==> src/rtl/div_pkg.sv <==
// Shared types and constants for the divider scheduler and its core.
package div_pkg;

    // Default operand/quotient width and number of core iterations.
    localparam int DEF_WIDTH = 4;

    // Quotient returned on divide-by-zero, sliced to the operand width by users.
    localparam logic [63:0] DZ_Q = '1;

    // Scheduler states.
    typedef enum logic [1:0] {
        IDLE = 2'd0,
        LOAD = 2'd1,
        RUN  = 2'd2,
        DONE = 2'd3
    } state_t;

endpackage

==> src/rtl/div_core.sv <==
// Restoring divider core: one quotient bit per enabled cycle, MSB first.
module div_core
    import div_pkg::*;
#(
    parameter int WIDTH = DEF_WIDTH
) (
    input  logic             clk,
    input  logic             rst_n,
    input  logic             ld,
    input  logic             en,
    input  logic [WIDTH-1:0] a,
    input  logic [WIDTH-1:0] b,
    output logic [WIDTH-1:0] q
);

    // Partial remainder and divisor are wide enough to hold b shifted up by WIDTH-1.
    localparam int RW = 2 * WIDTH - 1;

    logic [RW-1:0]    r_rem;
    logic [RW-1:0]    r_div;
    logic [WIDTH-1:0] r_q;
    logic             w_ge;

    assign w_ge = (r_rem >= r_div);
    assign q    = r_q;

    // Load operands on ld; on en subtract when possible, walk the divisor down and shift in a quotient bit.
    always_ff @(posedge clk or negedge rst_n) begin
        if (!rst_n) begin
            r_rem <= '0;
            r_div <= '0;
            r_q   <= '0;
        end else if (ld) begin
            r_rem <= {{(WIDTH-1){1'b0}}, a};
            r_div <= {b, {(WIDTH-1){1'b0}}};
            r_q   <= '0;
        end else if (en) begin
            if (w_ge) begin
                r_rem <= r_rem - r_div;
            end
            r_div <= r_div >> 1;
            r_q   <= {r_q[WIDTH-2:0], w_ge};
        end
    end

endmodule

==> src/rtl/div_sched.sv <==
// Two-port round-robin arbiter and sequencer driving the shared divider core.
module div_sched
    import div_pkg::*;
#(
    parameter int WIDTH = DEF_WIDTH
) (
    input  logic             clk,
    input  logic             rst_n,
    input  logic             req0_valid,
    output logic             req0_ready,
    input  logic [WIDTH-1:0] req0_a,
    input  logic [WIDTH-1:0] req0_b,
    input  logic             req1_valid,
    output logic             req1_ready,
    input  logic [WIDTH-1:0] req1_a,
    input  logic [WIDTH-1:0] req1_b,
    output logic             rsp_valid,
    input  logic             rsp_ready,
    output logic [WIDTH-1:0] rsp_q,
    output logic             rsp_dz,
    output logic             rsp_id,
    output logic             busy
);

    // Iteration counter counts WIDTH-1 down to 0, one step per RUN cycle.
    localparam int            CW       = (WIDTH > 1) ? $clog2(WIDTH) : 1;
    localparam logic [CW-1:0] CNT_LAST = CW'(WIDTH - 1);

    state_t           r_state;
    state_t           w_next;
    logic             r_rr;
    logic             r_id;
    logic             r_dz;
    logic [WIDTH-1:0] r_a;
    logic [WIDTH-1:0] r_b;
    logic [CW-1:0]    r_cnt;

    logic             w_any;
    logic             w_grant;
    logic             w_accept;
    logic [WIDTH-1:0] w_sel_a;
    logic [WIDTH-1:0] w_sel_b;
    logic             w_core_ld;
    logic             w_core_en;
    logic [WIDTH-1:0] w_core_q;

    // Grant the lone valid port, or the round-robin pointer when both are valid.
    assign w_any      = req0_valid | req1_valid;
    assign w_grant    = (req0_valid && req1_valid) ? r_rr : req1_valid;
    assign req0_ready = rst_n && (r_state == IDLE) && w_any && !w_grant;
    assign req1_ready = rst_n && (r_state == IDLE) && w_any && w_grant;
    assign w_accept   = req0_ready | req1_ready;
    assign w_sel_a    = w_grant ? req1_a : req0_a;
    assign w_sel_b    = w_grant ? req1_b : req0_b;

    // Response is presented only in DONE and is all zero otherwise.
    assign rsp_valid = (r_state == DONE);
    assign rsp_q     = rsp_valid ? (r_dz ? DZ_Q[WIDTH-1:0] : w_core_q) : '0;
    assign rsp_dz    = rsp_valid && r_dz;
    assign rsp_id    = rsp_valid && r_id;
    assign busy      = (r_state != IDLE);

    // State register.
    always_ff @(posedge clk or negedge rst_n) begin
        if (!rst_n) begin
            r_state <= IDLE;
        end else begin
            r_state <= w_next;
        end
    end

    // Next-state and core control; a zero divisor skips the core entirely.
    always_comb begin
        w_next    = r_state;
        w_core_ld = 1'b0;
        w_core_en = 1'b0;
        case (r_state)
            IDLE: begin
                if (w_accept) begin
                    w_next = (w_sel_b == '0) ? DONE : LOAD;
                end
            end
            LOAD: begin
                w_core_ld = 1'b1;
                w_next    = RUN;
            end
            RUN: begin
                w_core_en = 1'b1;
                if (r_cnt == '0) begin
                    w_next = DONE;
                end
            end
            DONE: begin
                if (rsp_ready) begin
                    w_next = IDLE;
                end
            end
            default: w_next = IDLE;
        endcase
    end

    // Capture the accepted request, move the pointer past the winner and run the iteration counter.
    always_ff @(posedge clk or negedge rst_n) begin
        if (!rst_n) begin
            r_rr  <= 1'b0;
            r_id  <= 1'b0;
            r_dz  <= 1'b0;
            r_a   <= '0;
            r_b   <= '0;
            r_cnt <= '0;
        end else begin
            if (w_accept) begin
                r_a  <= w_sel_a;
                r_b  <= w_sel_b;
                r_id <= w_grant;
                r_dz <= (w_sel_b == '0);
                r_rr <= ~w_grant;
            end
            if (r_state == LOAD) begin
                r_cnt <= CNT_LAST;
            end else if ((r_state == RUN) && (r_cnt != '0)) begin
                r_cnt <= r_cnt - 1'b1;
            end
        end
    end

    div_core #(
        .WIDTH (WIDTH)
    ) u_core (
        .clk   (clk),
        .rst_n (rst_n),
        .ld    (w_core_ld),
        .en    (w_core_en),
        .a     (r_a),
        .b     (r_b),
        .q     (w_core_q)
    );

endmodule

==> config.mk <==
export PLATFORM = asap7
export DESIGN_NAME = div_sched
export DESIGN_NICKNAME = d
export VERILOG_FILES = /design/src/rtl/div_pkg.sv /design/src/rtl/div_core.sv /design/src/rtl/div_sched.sv
export SDC_FILE = /design/constraint.sdc
export NUM_CORES = 1
export LEC_CHECK = 0
export ABC_AREA = 1
export BUFFER_PORTS_ARGS = -buffer_cell BUFx2_ASAP7_75t_R
export CAP_MARGIN = 20
export CORE_ASPECT_RATIO = 1.5
export CORE_UTILIZATION = 60
export CORNER = TC
export DETAILED_ROUTE_END_ITERATION = 6
export HOLD_SLACK_MARGIN = 6.0
export PLACE_DENSITY = 0.8
export SLEW_MARGIN = 40
export SYNTH_ARGS = -nofsm -noshare
export SYNTH_HDL_FRONTEND = slang
export SYNTH_SLANG_ARGS = --single-unit
==> constraint.sdc <==
# times in ps, capacitances in fF
create_clock -name clk -period 620 [get_ports clk]
set_input_delay 31 -clock clk [delete_from_list [all_inputs] [get_ports clk]]
set_output_delay 31 -clock clk [all_outputs]
set_load 2 [all_outputs]
==> asap7_excerpts/config.mk <==
# From asap7/config.mk (excerpt)
# The design's config.mk overrides what is set with ?=.
export DONT_USE_CELLS          = *x1p*_ASAP7* *xp*_ASAP7*
export DONT_USE_CELLS          += SDF* ICG*
export IO_PLACER_H             ?= M4
export IO_PLACER_V             ?= M5
export PLACE_DENSITY ?= 0.60
export MIN_ROUTING_LAYER       ?= M2
export MIN_CLK_ROUTING_LAYER   ?= M4
export MAX_ROUTING_LAYER       ?= M7
==> asap7_excerpts/tech.lef <==
# From asap7/lef/asap7_tech_1x_201209.lef (excerpt)
LAYER M1
  TYPE ROUTING ;
  DIRECTION VERTICAL ;
  PITCH 0.036 ;
  WIDTH 0.018 ;
END M1
LAYER M2
  TYPE ROUTING ;
  DIRECTION HORIZONTAL ;
  WIDTH 0.018 ;
  PITCH 0.045 0.036 ;
END M2
LAYER M3
  TYPE ROUTING ;
  DIRECTION VERTICAL ;
  PITCH 0.036 ;
  WIDTH 0.018 ;
END M3
LAYER M4
  TYPE ROUTING ;
  DIRECTION HORIZONTAL ;
  PITCH 0.048 ;
  WIDTH 0.024 ;
END M4
LAYER M5
  TYPE ROUTING ;
  DIRECTION VERTICAL ;
  PITCH 0.048 ;
  WIDTH 0.024 ;
END M5
LAYER M6
  TYPE ROUTING ;
  DIRECTION HORIZONTAL ;
  PITCH 0.064 ;
  WIDTH 0.032 ;
END M6
LAYER M7
  TYPE ROUTING ;
  DIRECTION VERTICAL ;
  PITCH 0.064 ;
  WIDTH 0.032 ;
  TYPE ROUTING ;
  DIRECTION VERTICAL ;
END M7
# From asap7/lef/asap7sc7p5t_28_R_1x_220121a.lef (excerpt)
SITE asap7sc7p5t
  CLASS CORE ;
  SIZE 0.054 BY 0.270 ;
END asap7sc7p5t
==> asap7_excerpts/setRC.tcl <==
# From asap7/setRC.tcl (excerpt)
# kohm/um and fF/um, for estimates until the routed wires are extracted.
set_layer_rc -layer M2 -resistance 4.62311E-02 -capacitance 1.84542E-01
set_layer_rc -layer M3 -resistance 3.63251E-02 -capacitance 1.53955E-01
set_layer_rc -layer M4 -resistance 2.03083E-02 -capacitance 1.89434E-01
set_layer_rc -layer M5 -resistance 1.93005E-02 -capacitance 1.71593E-01
set_layer_rc -layer M6 -resistance 1.18619E-02 -capacitance 1.76146E-01
set_layer_rc -layer M7 -resistance 1.25311E-02 -capacitance 1.47030E-01
set_wire_rc -signal -resistance 3.23151E-02 -capacitance 1.73323E-01
set_wire_rc -clock -resistance 5.13971E-02 -capacitance 1.44549E-01
==> asap7_excerpts/cells.lib <==
/* Parts of the Liberty data used for synthesis and timing (excerpt, values as in the source).
   Cells: for some kinds of gate, the type with the most total area after synthesis of the first
   run. It also covers part of the worst setup path after layout of the first run. Some of that
   path's arcs have their delay table, in full. All files have the units and conditions of the
   first. Other cells, attributes and tables are omitted. */
/* asap7/lib/NLDM/asap7sc7p5t_AO_RVT_TT_nldm_211120.lib.gz */
library (asap7sc7p5t_AO_RVT_TT_nldm_211120) {
  delay_model : table_lookup;
  capacitive_load_unit (1,ff);
  leakage_power_unit : "1pW";
  time_unit : "1ps";
  voltage_unit : "1V";
  nom_temperature : 25;
  nom_voltage : 0.7;
  operating_conditions (PVT_0P7V_25C) {
    process : 1;
    temperature : 25;
    voltage : 0.7;
  }
  cell (AO21x1_ASAP7_75t_R) {
    area : 0.08748;
    leakage_power () {
      value : 121.333;
    }
    pin (Y) {
      direction : output;
      function : "(A1 * A2) + (B)";
    }
    pin (A1) {
      direction : input;
      capacitance : 0.556025;
      rise_capacitance : 0.556025;
      fall_capacitance : 0.547479;
    }
    pin (A2) {
      direction : input;
      capacitance : 0.57002;
      rise_capacitance : 0.57002;
      fall_capacitance : 0.56961;
    }
    pin (B) {
      direction : input;
      capacitance : 0.570737;
      rise_capacitance : 0.56451;
      fall_capacitance : 0.570737;
    }
  }
}
/* asap7/lib/NLDM/asap7sc7p5t_INVBUF_RVT_TT_nldm_220122.lib.gz */
library (asap7sc7p5t_INVBUF_RVT_TT_nldm_211120) {
  lu_table_template (delay_template_7x7_x1) {
    variable_1 : input_net_transition;
    variable_2 : total_output_net_capacitance;
  }
  cell (BUFx2_ASAP7_75t_R) {
    area : 0.0729;
    pin (Y) {
      direction : output;
      function : "A";
      timing () {
        related_pin : "A";
        timing_sense : positive_unate;
        timing_type : combinational;
        cell_fall (delay_template_7x7_x1) {
          index_1 ("5, 10, 20, 40, 80, 160, 320");
          index_2 ("1.44, 2.88, 5.76, 11.52, 23.04, 46.08, 92.16");
          values ( \
            "18.469, 21.5177, 26.7805, 36.4587, 55.2937, 92.8053, 167.651", \
            "20.1543, 23.2247, 28.4881, 38.1668, 57.0363, 94.5265, 169.396", \
            "23.8343, 26.8191, 32.0155, 41.7962, 60.6564, 98.2173, 173.081", \
            "30.2713, 33.4216, 38.7057, 48.4234, 67.1997, 104.667, 179.54", \
            "39.1506, 42.5447, 48.1008, 57.9234, 76.8625, 114.324, 189.127", \
            "51.4428, 55.2048, 61.1634, 71.2342, 90.1515, 127.804, 202.553", \
            "67.8243, 72.1925, 78.8022, 89.4095, 108.375, 145.638, 220.33" \
          );
        }
      }
    }
    pin (A) {
      direction : input;
      capacitance : 0.534279;
      rise_capacitance : 0.534279;
      fall_capacitance : 0.53423;
    }
  }
  cell (INVx2_ASAP7_75t_R) {
    area : 0.05832;
    pin (Y) {
      direction : output;
      function : "!A";
      timing () {
        related_pin : "A";
        timing_sense : negative_unate;
        timing_type : combinational;
        cell_rise (delay_template_7x7_x1) {
          index_1 ("5, 10, 20, 40, 80, 160, 320");
          index_2 ("1.44, 2.88, 5.76, 11.52, 23.04, 46.08, 92.16");
          values ( \
            "6.49347, 9.41474, 15.2047, 26.5584, 49.3146, 94.8683, 185.85", \
            "8.27935, 11.1874, 16.9408, 28.3718, 51.0889, 96.5722, 187.521", \
            "11.0707, 14.8192, 20.7805, 32.1129, 54.7735, 100.292, 191.147", \
            "14.8689, 20.0835, 27.8112, 39.6002, 62.1793, 107.58, 198.812", \
            "20.0249, 27.2426, 38.1003, 53.869, 77.4781, 122.866, 213.88", \
            "27.0267, 36.9854, 52.263, 74.0819, 105.708, 153.744, 243.782", \
            "36.7686, 50.5268, 71.2707, 101.886, 145.512, 209.626, 305.512" \
          );
        }
      }
    }
    pin (A) {
      direction : input;
      capacitance : 1.19281;
      rise_capacitance : 1.19281;
      fall_capacitance : 1.19161;
    }
  }
}
/* asap7/lib/NLDM/asap7sc7p5t_OA_RVT_TT_nldm_211120.lib.gz */
library (asap7sc7p5t_OA_RVT_TT_nldm_211120) {
  cell (OAI21x1_ASAP7_75t_R) {
    area : 0.11664;
    leakage_power () {
      value : 140.085;
    }
    pin (Y) {
      direction : output;
      function : "(!A1 * !A2) + (!B)";
    }
    pin (A1) {
      direction : input;
      capacitance : 1.1124;
      rise_capacitance : 1.1124;
      fall_capacitance : 1.09705;
    }
    pin (A2) {
      direction : input;
      capacitance : 0.952497;
      rise_capacitance : 0.952497;
      fall_capacitance : 0.952422;
    }
    pin (B) {
      direction : input;
      capacitance : 1.25069;
      rise_capacitance : 1.24855;
      fall_capacitance : 1.25069;
    }
  }
}
/* asap7/lib/NLDM/asap7sc7p5t_SEQ_RVT_TT_nldm_220123.lib */
library (asap7sc7p5t_SEQ_RVT_TT_nldm_220123) {
  lu_table_template (delay_template_7x7) {
    variable_1 : input_net_transition;
    variable_2 : total_output_net_capacitance;
  }
  cell (DFFASRHQNx1_ASAP7_75t_R) {
    area : 0.37908;
    leakage_power () {
      value : 288.555;
    }
    pin (QN) {
      direction : output;
      function : "IQN";
      timing () {
        related_pin : "CLK";
        timing_sense : non_unate;
        timing_type : rising_edge;
        cell_fall (delay_template_7x7) {
          index_1 ("5, 10, 20, 40, 80, 160, 320");
          index_2 ("0.72, 1.44, 2.88, 5.76, 11.52, 23.04, 46.08");
          values ( \
            "52.3163, 58.133, 67.2161, 80.6453, 102.26, 141.037, 216.121", \
            "54.0278, 59.8579, 68.9454, 82.3745, 103.994, 142.767, 217.848", \
            "57.3852, 63.2169, 72.3062, 85.7377, 107.359, 146.133, 221.215", \
            "63.0432, 68.8819, 77.9739, 91.4094, 113.046, 151.79, 226.828", \
            "71.2421, 77.1001, 86.1947, 99.6339, 121.274, 160.028, 235.072", \
            "82.509, 88.3227, 97.4044, 110.844, 132.466, 171.227, 246.26", \
            "97.6352, 103.419, 112.47, 125.896, 147.549, 186.348, 261.403" \
          );
        }
      }
    }
    pin (CLK) {
      direction : input;
      capacitance : 0.462899;
      rise_capacitance : 0.462899;
      fall_capacitance : 0.461096;
    }
    pin (D) {
      direction : input;
      capacitance : 0.561679;
      rise_capacitance : 0.561679;
      fall_capacitance : 0.558755;
    }
    pin (RESETN) {
      direction : input;
      capacitance : 0.73979;
      rise_capacitance : 0.73979;
      fall_capacitance : 0.737324;
    }
    pin (SETN) {
      direction : input;
      capacitance : 1.07945;
      rise_capacitance : 1.07724;
      fall_capacitance : 1.07945;
    }
    ff (IQN,IQNN) {
      clear : "!SETN";
      clocked_on : "CLK";
      next_state : "!D";
      preset : "!RESETN";
    }
  }
}
/* asap7/lib/NLDM/asap7sc7p5t_SIMPLE_RVT_TT_nldm_211120.lib.gz */
library (asap7sc7p5t_SIMPLE_RVT_TT_nldm_211120) {
  cell (NAND2x1_ASAP7_75t_R) {
    area : 0.08748;
    leakage_power () {
      value : 91.2355;
    }
    pin (Y) {
      direction : output;
      function : "(!A) + (!B)";
    }
    pin (A) {
      direction : input;
      capacitance : 0.990183;
      rise_capacitance : 0.990183;
      fall_capacitance : 0.953971;
    }
    pin (B) {
      direction : input;
      capacitance : 0.990331;
      rise_capacitance : 0.988843;
      fall_capacitance : 0.990331;
    }
  }
  cell (NOR2x1_ASAP7_75t_R) {
    area : 0.08748;
    leakage_power () {
      value : 82.0628;
    }
    pin (Y) {
      direction : output;
      function : "(!A * !B)";
    }
    pin (A) {
      direction : input;
      capacitance : 1.00136;
      rise_capacitance : 0.963743;
      fall_capacitance : 1.00136;
    }
    pin (B) {
      direction : input;
      capacitance : 1.01718;
      rise_capacitance : 1.01718;
      fall_capacitance : 1.01471;
    }
  }
}
# Word-level counts from Yosys, hierarchy flattened

Index checks and enable logic that the tools add are counted.

Flip-flop bits (word level): 33

Add/subtract/negate cells: 2
$lt $le $gt $ge: 1
Equality and inequality tests: 6
Muxes and demuxes: 21
Bitwise gates (word level): 3
Reductions and logical operators: 19

Operator list:

| cell                                                  | count |
|---|---|
| two-way mux 7 bit                                     | 5 |
| two-way mux 4 bit                                     | 6 |
| two-way mux 2 bit                                     | 6 |
| nonzero test 2 bit                                    | 5 |
| logical AND 1 bit                                     | 8 |
| case mux 2 bit (4 select lines)                       | 1 |
| >= comparator 7 bit                                   | 1 |
| subtractor 7 bit                                      | 1 |
| == test 2 bit, second input constant                  | 2 |
| zero test 2 bit                                       | 2 |
| zero test 4 bit                                       | 1 |
| inequality test 2 bit, second input constant          | 2 |
| two-way mux 1 bit                                     | 3 |
| AND reduction 3 bit                                   | 1 |
| == test 2 x 1 -> 1 bit, second input constant         | 1 |
| inequality test 2 x 1 -> 1 bit, second input constant | 1 |
| OR 1 bit                                              | 2 |
| AND reduction 2 bit                                   | 1 |
| subtractor 2 x 1 -> 2 bit, second input constant      | 1 |
| zero test 1 bit                                       | 1 |
| inverter 1 bit                                        | 1 |

# Longest topological paths before layout

Gate-level depths: netlist of the first run.

Depth in word-level cells: 7
Mapped depth: 9
Mapped depth without buffers: 9

# Hierarchy

From an unflattened synthesis of the first run, not the netlist that was laid out.

Cell total of the unflattened synthesis: 255
Area total of the unflattened synthesis: 33.417 sq um

Modules (own cells, without submodules):

| module    | instances | cells each | area an instance (sq um) |
|---|---|---|---|
| div_core  | 1         | 146        | 19.289 |
| div_sched | 1         | 109        | 14.128 |

# Worst setup path before layout of the first run

Ideal clock, no wire load.

Kind: reg2reg
Start point: register u_core.r_rem[1]
End point: register u_core.r_rem[5]
Data arrival time: 252.4 ps
Path slack: 343.3 ps
Cell stages (with the launch flop): 9
Buffers on the path: 0
Cells stage by stage: DFFASRHQNx1 -> INVx1 -> NAND2x1 -> AND2x2 -> AOI21x1 -> NAND2x1 -> AOI21x1 -> OAI21x1 -> NAND2x1

Word-level cells in the longest chain between the ends: 4
Elaborated cells between the ends (all ways): 7
Those cells by class: 1 x add/sub; 1 x order compare; 3 x mux; 2 x reduce/logical

Ends and longest elaborated chain:

| element                | line           | source |
|---|---|---|
| from (decl)            | div_core.sv:19 | `logic [RW-1:0] r_rem;` |
| from (signal assigned) | div_core.sv:34 | `r_rem <= {{(WIDTH-1){1'b0}}, a};` |
| from (signal assigned) | div_core.sv:39 | `r_rem <= r_rem - r_div;` |
| subtractor 7 bit       | div_core.sv:39 |  |
| two-way mux 7 bit      | div_core.sv:38 | `if (w_ge) begin` |
| two-way mux 7 bit      | div_core.sv:37 | `end else if (en) begin` |
| two-way mux 7 bit      | div_core.sv:33 | `end else if (ld) begin` |

Parallel ways exist; a longest one is shown, timed or not. The select of a mux whose other input is x is not followed.
A chain may end at the register's enable or synchronous reset.

# Final worst setup path of the first run

Start point: register r_state[0]
End point: output port req1_ready

Word-level cells in the longest chain between the ends: 4

Ends and longest elaborated chain:

| element                        | line            | source |
|---|---|---|
| from (decl)                    | div_sched.sv:29 | `state_t r_state;` |
| from (signal assigned)         | div_sched.sv:68 | `r_state <= w_next;` |
| zero test 2 bit                | div_sched.sv:51 | `assign req1_ready = rst_n && (r_state == IDLE) && w_any && w_grant;` |
| logical AND 1 bit (3 in a row) | div_sched.sv:51 |  |
| to (decl)                      | div_sched.sv:14 | `output logic req1_ready,` |

No other way between the ends.

# The excerpt's cells in the synthesized netlist of the first run

Cells by type:

| cell type        | count | area (sq um) |
|---|---|---|
| DFFASRHQNx1      | 33    | 12.510 |
| NOR2x1           | 35    | 3.062 |
| OAI21x1          | 23    | 2.683 |
| NAND2x1          | 27    | 2.362 |
| AO21x1           | 16    | 1.400 |
| INVx2            | 9     | 0.525 |
| BUFx2            | 5     | 0.364 |
| other types (22) | 102   | 10.702 |
| all cells        | 250   | 33.607 |

# Slew, load and delay along the final worst setup path of the first run

Loads are pin plus wire capacitance. Wire resistance can move a delay away from a plain table lookup.

Kind: reg2out
Clock arrival at the launching flip-flop: 50.4 ps

Arc by arc:

| cell type   | timing arc | transitions  | input wire delay (ps) | input transition (ps) | load (fF) | cell delay (ps) |
|---|---|---|---|---|---|---|
| DFFASRHQNx1 | CLK to QN  | rise to fall | 0.0                   | 31.4                  | 5.96      | 89.5 |
| AND2x2      | A to Y     | fall to fall | 0.6                   | 59.2                  | 1.93      | 37.9 |
| INVx2       | A to Y     | fall to rise | 0.1                   | 13.2                  | 2.67      | 11.8 |
| NOR2x2      | B to Y     | rise to fall | 0.2                   | 15.1                  | 15.62     | 33.6 |
| INVx2       | A to Y     | fall to rise | 1.0                   | 64.7                  | 3.89      | 27.8 |
| NOR2x2      | B to Y     | rise to fall | 0.3                   | 33.7                  | 5.08      | 22.7 |
| BUFx2       | A to Y     | fall to fall | 0.2                   | 43.3                  | 2.13      | 32.4 |

Data arrival time: 308.6 ps
Required time: 589.0 ps
Path slack: 280.4 ps

==> results of run 1 <==
[cell usage in the layout, fill, tap and decap left out, types with 4 or more instances in the layout]
cell type / Yosys / final
INVx1: 31 / 31
AO22x1: 7 / 7
NOR2x2: 4 / 4
BUFx2: 5 / 46
AND2x2: 7 / 7
OAI21x1: 23 / 23
NAND3x1: 8 / 8
AOI21x1: 12 / 12
DFFASRHQNx1: 33 / 33
AO221x1: 7 / 7
TIEHIx1: 1 / 33
XOR2x2: 5 / 5
INVx2: 9 / 9
NAND2x1: 27 / 27
NOR2x1: 35 / 35
XNOR2x2: 4 / 4
AO21x1: 16 / 16
[through the flow]
stage / setup slack [ps] / area, µm² / std cells / util / hold WS (ps)
2_1_floorplan: 343 / 35.0 / 282 / - / 9.84
3_3_place_gp: 314 / 38.4 / 370 / 0.713 / 56.7
3_5_place_dp: 312 / 38.4 / 370 / 0.713 / 57.0
4_1_cts: 281 / 40.0 / 388 / 0.742 / 16.4
5_1_grt: 269 / 40.0 / 388 / 0.742 / 15.2
6_report: 280 / 40.0 / 388 / 0.742 / 16.7
[final cells by class]
class	instances	share of cell area
clock buffers	8	0.0211
inverters	40	0.0470
multi-input cells	168	0.462
flip-flops and latches	33	0.313
well taps	66	0.0481
tie cells	33	0.0361
repair buffers	40	0.0729
[power groups by stage]
stage,Sequential [mW],Combinational (mW),Clock (mW)
after floorplan,0.128,0.269,0
after global placement,0.135,0.289,0
after detailed placement,0.136,0.291,0
after CTS,0.134,0.297,0.0438
after global routing,0.136,0.312,0.0457
final,0.134,0.296,0.0439
[kinds of logic after synthesis]
family,synth area share
AOI/OAI and AO/OA,0.239
xor gates and xnor gates,0.0534
other,0.00130
DFF,0.372
buffers and inverters,0.0764
and+or+nand+nor,0.252
adders and majority gates,0.00607
[worst reg2reg max path: cells and delay by family, from the launching register on]
family                 cells  stage delay [ps]
and+or+nand+nor            2              104
DFF                        1               88
buffers and inverters      2               64
AOI/OAI and AO/OA          1               35
[path summary, 6_finish.rpt]
path / end / slack (ps) / cells after the start
hold / removal: r_b[1] / 17 / 4
min in group asynchronous: u_core.q[0] / 17 / 2
setup reg to reg: u_core.r_div[5] / 311 / 5
hold reg to reg: r_cnt[1] / 55 / 1
max in group asynchronous: u_core.r_div[4] / 572 / 2
setup / recovery: req1_ready / 280 / 6
[layer usage]
metal	global-route usage	vias to the layer above	routed length, µm
M2	0.158	1236	182
M7	0	-	0
M4	0.0222	22	42
M6	0	0	0
M3	0.202	96	330
M5	0.0214	0	15
M1	-	910	-
[state kept, by name, indices dropped and copies added (netlist names)]
| signal | cells |
|---|---|
| r_a | 4 |
| r_b | 4 |
| r_cnt | 2 |
| r_dz | 1 |
| r_id | 1 |
| r_rr | 1 |
| r_state | 2 |
| u_core.q | 4 |
| u_core.r_div | 7 |
| u_core.r_rem | 7 |
[what timing repair did]
item	4_1_cts	5_1_grt
hold endpoints to repair	30	0
setup endpoints to repair	0	0
hold buffers	10	0
==> results.py, run 1 <==
metrics = {
    "synthesis": {
        "ys.flop_type": "DFFASRHQNx1",
        "synth_top_cell_area_share": 0.372,
        "synthMostInstantiatedCell": "NOR2x1",
        "seq_area_frac_synth": 0.372,
        "synthTopCellsByCount": "NOR2x1 (35), DFFASRHQNx1 (33), INVx1 (31)",
        "ys_warn_count": 1,
        "ys_types": 29,
        "avgSynthCellArea_um2": 0.134,
        "synth_area_um2": 33.6,
        "synth_area_leaders": "DFFASRHQNx1 (37%), NOR2x1 (9.1%), OAI21x1 (8.0%)",
        "netlist_instances": 250,
        "ys_ff_latch": 33,
        "async_flop_share": 1.00,
        "yosysTopAreaCell": "DFFASRHQNx1",
    },
    "worst_setup_path": {
        "slowest_delay_ps": 89,
        "path_max_fanout": 16,
        "criticalPathCategory": "reg -> out",
        "crit_family": "simple AND/OR/NAND/NOR gates",
        "cp-end-kind": "output pin",
        "crit_slowest_cell": "DFFASRHQNx1",
        "r2r_start": "r_state[0]",
        "critPathLaunchType": "flip-flop",
        "worst_ep_required_time_ps": 589,
        "worst-path-buf-inv": 3,
        "arrival_ps": 309,
        "crit_chain": "AND2x2, INVx2, NOR2x2, INVx2, NOR2x2, BUFx2",
        "crit_start": "r_state[0]",
    },
    "cells_and_area": {
        "syn_to_final_growth_pct": 19.0,
        "multi_input_area_um2": 18.5,
        "antenna_cells": 0,
        "fin_nets": 343,
        "drive_gt1_frac": 0.252,
        "area.sequential_um2": 12.5,
        "fillers": 305,
    },
    "clock_tree": {
        "cts-root-buf": "BUFx2",
        "cts_tree": "built",
        "insertion_delay_ps": 51,
        "h-tree-depth": 2,
        "cts_buffers": 5,
        "postCtsResizedCells": 0,
        "cts_setup_buffers": 0,
        "clk_path_buf_depth": 2,
        "clkSlewWorstSetupHoldPaths_ps": 31,
        "clock_sinks": 33,
    },
    "placed_design": {
        "dp_hpwl_um": 465,
        "gp_congestion": 0.551,
        "port_buffers": 30,
    },
    "floorplan": {
        "row_count": 33,
        "core_area_um2": 53.9,
        "start_util": 0.624,
        "fp.dieH_um": 11.2,
        "die_w_um": 8.11,
        "die_area_um2": 90.5,
        "io_pins": 31,
    },
    "power": {
        "p_leak_nw": 24.7,
        "switching_power_uw": 228,
        "seq_power_share": 0.283,
        "p_total_uw": 474,
        "irDropWorstVdd_mv": 2.41,
        "clkPwrFrac": 0.093,
        "p_int_uw": 246,
        "p_per_area_nw_per_um2": 11800,
        "swShare": 0.481,
        "combPwrFrac": 0.625,
    },
    "sta": {
        "finClkSkew_ps": 5.13,
        "max_freq_mhz": 2940,
        "max_slew.worst_pin.slew_ps": 147,
        "hold_viol": 0,
        "drv_slew": 0,
        "setup_viol": 0,
        "fin_crit_ps": 340,
        "rsz0062_at_grt": "no",
        "fin_tns_setup_ps": 0,
        "finalCritPeriodShare": 0.548,
        "max-slew-margin-rel": 0.541,
    },
    "detailed_routing": {
        "routed_via_density": 5.84,
        "postRouteAntennaNets": 0,
        "drt_pass1_iterations": 4,
        "drt_iter0_markers": 36,
        "avgRoutedWirePerCell_um": 1.47,
        "num_vias": 2264,
        "wirelength_um": 571,
        "drc": 0,
    },
    "worst_hold_path": {
        "min_from": "req1_b[1]",
        "hp-class": "in -> reg",
    },
    "global_route": {
        "grt_pass1_wl_um": 979,
        "grt_pass1_vias": 2222,
        "track_usage": 0.0839,
        "grt_max_degree": 35,
        "grt_overflow": 0,
    },
    "status": {
        "outcome": "finished clean",
    },
    "flow_run": {
        "maxCapViolCount": 0,
    },
}
Power figures use the tool's default switching activity.
==> run 2, diff against run 1 <==
--- a/config.mk
+++ b/config.mk
@@ -9,11 +9,11 @@
 export BUFFER_PORTS_ARGS = -buffer_cell BUFx2_ASAP7_75t_R
 export CAP_MARGIN = 20
 export CORE_ASPECT_RATIO = 1.5
-export CORE_UTILIZATION = 60
+export CORE_UTILIZATION = 53
 export CORNER = TC
 export DETAILED_ROUTE_END_ITERATION = 6
 export HOLD_SLACK_MARGIN = 6.0
-export PLACE_DENSITY = 0.8
+export PLACE_DENSITY = 0.75
 export SLEW_MARGIN = 40
 export SYNTH_ARGS = -nofsm -noshare
 export SYNTH_HDL_FRONTEND = slang
==> constraint.sdc (replaced) <==
# times in ps, capacitances in fF
create_clock -name clk -period 285 [get_ports clk]
set_input_delay 14.25 -clock clk [delete_from_list [all_inputs] [get_ports clk]]
set_output_delay 14.25 -clock clk [all_outputs]
set_load 2 [all_outputs]
==> results.py, run 2 (synthesis gave the netlist of run 1 again) <==
metrics = {
    "status": {
        "outcome": "finished clean",
    },
    "power": {
        "clkPwrFrac": 0.070,
        "swShare": 0.470,
        "p_leak_nw": 29.1,
        "p_per_area_nw_per_um2": 25100,
        "seq_power_share": 0.250,
        "p_int_uw": 579,
        "combPwrFrac": 0.680,
        "switching_power_uw": 514,
        "irDropWorstVdd_mv": 5.49,
        "p_total_mw": 1.09,
    },
    "detailed_routing": {
        "postRouteAntennaNets": 0,
        "m2_length_um": 213,
        "wirelength_um": 641,
        "drt_iter0_markers": 55,
        "drc": 0,
        "drt_pass1_iterations": 2,
        "routed_via_density": 5.69,
        "avgRoutedWirePerCell_um": 1.48,
        "dr_wl_m3_um": 374,
        "routed-wl-m4_um": 39,
        "num_vias": 2471,
    },
    "clock_tree": {
        "clock_sinks": 33,
        "clk_path_buf_depth": 2,
        "h-tree-depth": 2,
        "cts-root-buf": "BUFx2",
        "clkSlewWorstSetupHoldPaths_ps": 29,
        "cts_buffers": 5,
        "insertion_delay_ps": 51,
        "cts_tree": "built",
    },
    "cells_and_area": {
        "syn_to_final_growth_pct": 29.5,
        "reg_top3": "u_core.r_div (7), u_core.r_rem (7)",
        "drive_gt1_frac": 0.341,
        "antenna_cells": 0,
        "utilization": 0.717,
        "final_cell_mix": "BUFx2 (64), NOR2x1 (35), DFFASRHQNx1 (33), TIEHIx1 (33), INVx1 (31)",
        "design_area_um2": 43.5,
        "fillers": 314,
        "layout_commonest_cell": "BUFx2",
        "fin_nets": 386,
    },
    "placed_design": {
        "port_buffers": 30,
        "dpl_cell_area_um2": 39.9,
        "gp_congestion": 0.541,
        "dp_hpwl_um": 478,
        "pre_cts_slack_ps": -0.930,
    },
    "sta": {
        "hold_viol": 0,
        "fin_crit_ps": 276,
        "drv_slew": 0,
        "finClkSkew_ps": 4.86,
        "setup_viol": 0,
        "max_slew.worst_pin.slew_ps": 109,
        "rsz0062_at_grt": "yes",
        "worst_slack_ps": 9.18,
        "max_freq_mhz": 3630,
        "finalCritPeriodShare": 0.968,
        "max-slew-margin-rel": 0.660,
    },
    "worst_setup_path": {
        "critPathLaunchType": "flip-flop",
        "arrival_ps": 262,
        "rrSetupSlack_ps": 10,
        "r2r_cells": 7,
        "criticalPathCategory": "reg -> out",
        "crit_start": "r_state[0]",
        "cp-end-kind": "output pin",
        "r2r_start": "u_core.r_rem[5]",
        "worst_ep_required_time_ps": 271,
        "reg2reg_to": "u_core.r_rem[1]",
        "path_max_fanout": 7,
        "timing.critical_path.to": "req1_ready",
    },
    "floorplan": {
        "fp.dieH_um": 11.8,
        "die_area_um2": 99.9,
        "start_util": 0.553,
        "core_area_um2": 60.7,
        "io_pins": 31,
        "die_w_um": 8.50,
        "row_count": 35,
    },
    "global_route": {
        "grt_pass1_wl_mm": 1.07,
        "grt_overflow": 0,
        "grt_pass1_vias": 2392,
        "grt_max_degree": 34,
        "track_usage": 0.0863,
    },
    "worst_hold_path": {
        "hp-class": "in -> reg",
    },
    "flow_run": {
        "maxCapViolCount": 0,
    },
}
run 2: final cells by class:
| type | instances | area [µm²] | share of cell area |
|---|---|---|---|
| clock buffers | 7 | 0.612 | 0.0141 |
| inverters | 40 | 1.90 | 0.0435 |
| multi-input cells | 168 | 18.5 | 0.425 |
| flip-flops and latches | 33 | 12.5 | 0.287 |
| well taps | 70 | 2.04 | 0.0469 |
| tie cells | 33 | 1.44 | 0.0332 |
| repair buffers | 83 | 6.53 | 0.150 |
run 2: worst min-delay path by stage:
stage                     from          end  slack, ps  cells after the start
floorplan                rst_n       r_a[0]         -7                      0
global placement     req1_a[3]       r_a[3]         41                      2
detailed placement   req1_a[1]       r_a[1]         42                      2
CTS                      rst_n  u_core.q[3]          6                      3
global route        req1_valid   r_state[1]          7                      4
finish              req0_valid   r_state[1]          9                      4
run 2: power by group through the flow:
stage	clock [mW]	sequential (mW)	combinational, mW
after global routing	0.0812	0.277	0.781
after global placement	0	0.284	0.682
after detailed placement	0	0.285	0.685
final	0.0768	0.273	0.743
after floorplan	0	0.277	0.586
after CTS	0.0771	0.275	0.723
run 2: per-stage QoR:
stage	setup TNS (ps)	hold slack, ps	std cells
after global routing	-4.24	6.94	434
final	0	8.71	434
after floorplan	0	-6.91	282
after CTS	0	6.23	426
after detailed placement	-0.930	41.6	389
after global placement	0	41.4	389
run 2: metal layers:
| layer | up-vias | share of wire | track usage |
|---|---|---|---|
| M5 | 0 | 0.020 | 0.0218 |
| M6 | 0 | 0 | 0 |
| M1 | 994 | - | - |
| M2 | 1358 | 0.33 | 0.165 |
| M4 | 20 | 0.061 | 0.0232 |
| M7 | - | 0 | 0 |
| M3 | 99 | 0.58 | 0.204 |
run 2: worst max-delay path, stage by stage (launching register included):
cell and delay [ps]:
DFFASRHQNx1 66, BUFx3 29, AND2x2 25, INVx2 11, NOR2x2 16, INVx3 16, NOR2x2 19, BUFx2 27
run 2: timing repair:
| item | CTS | global route |
|---|---|---|
| gates cloned | 0 | 0 |
| pin swaps | 0 | 5 |
| endpoints found under the hold margin | 43 | 6 |
| endpoints found under the setup margin | 5 | 13 |
| gates resized for setup | 1 | 1 |
| hold buffers | 27 | 1 |
| setup buffers | 3 | 7 |
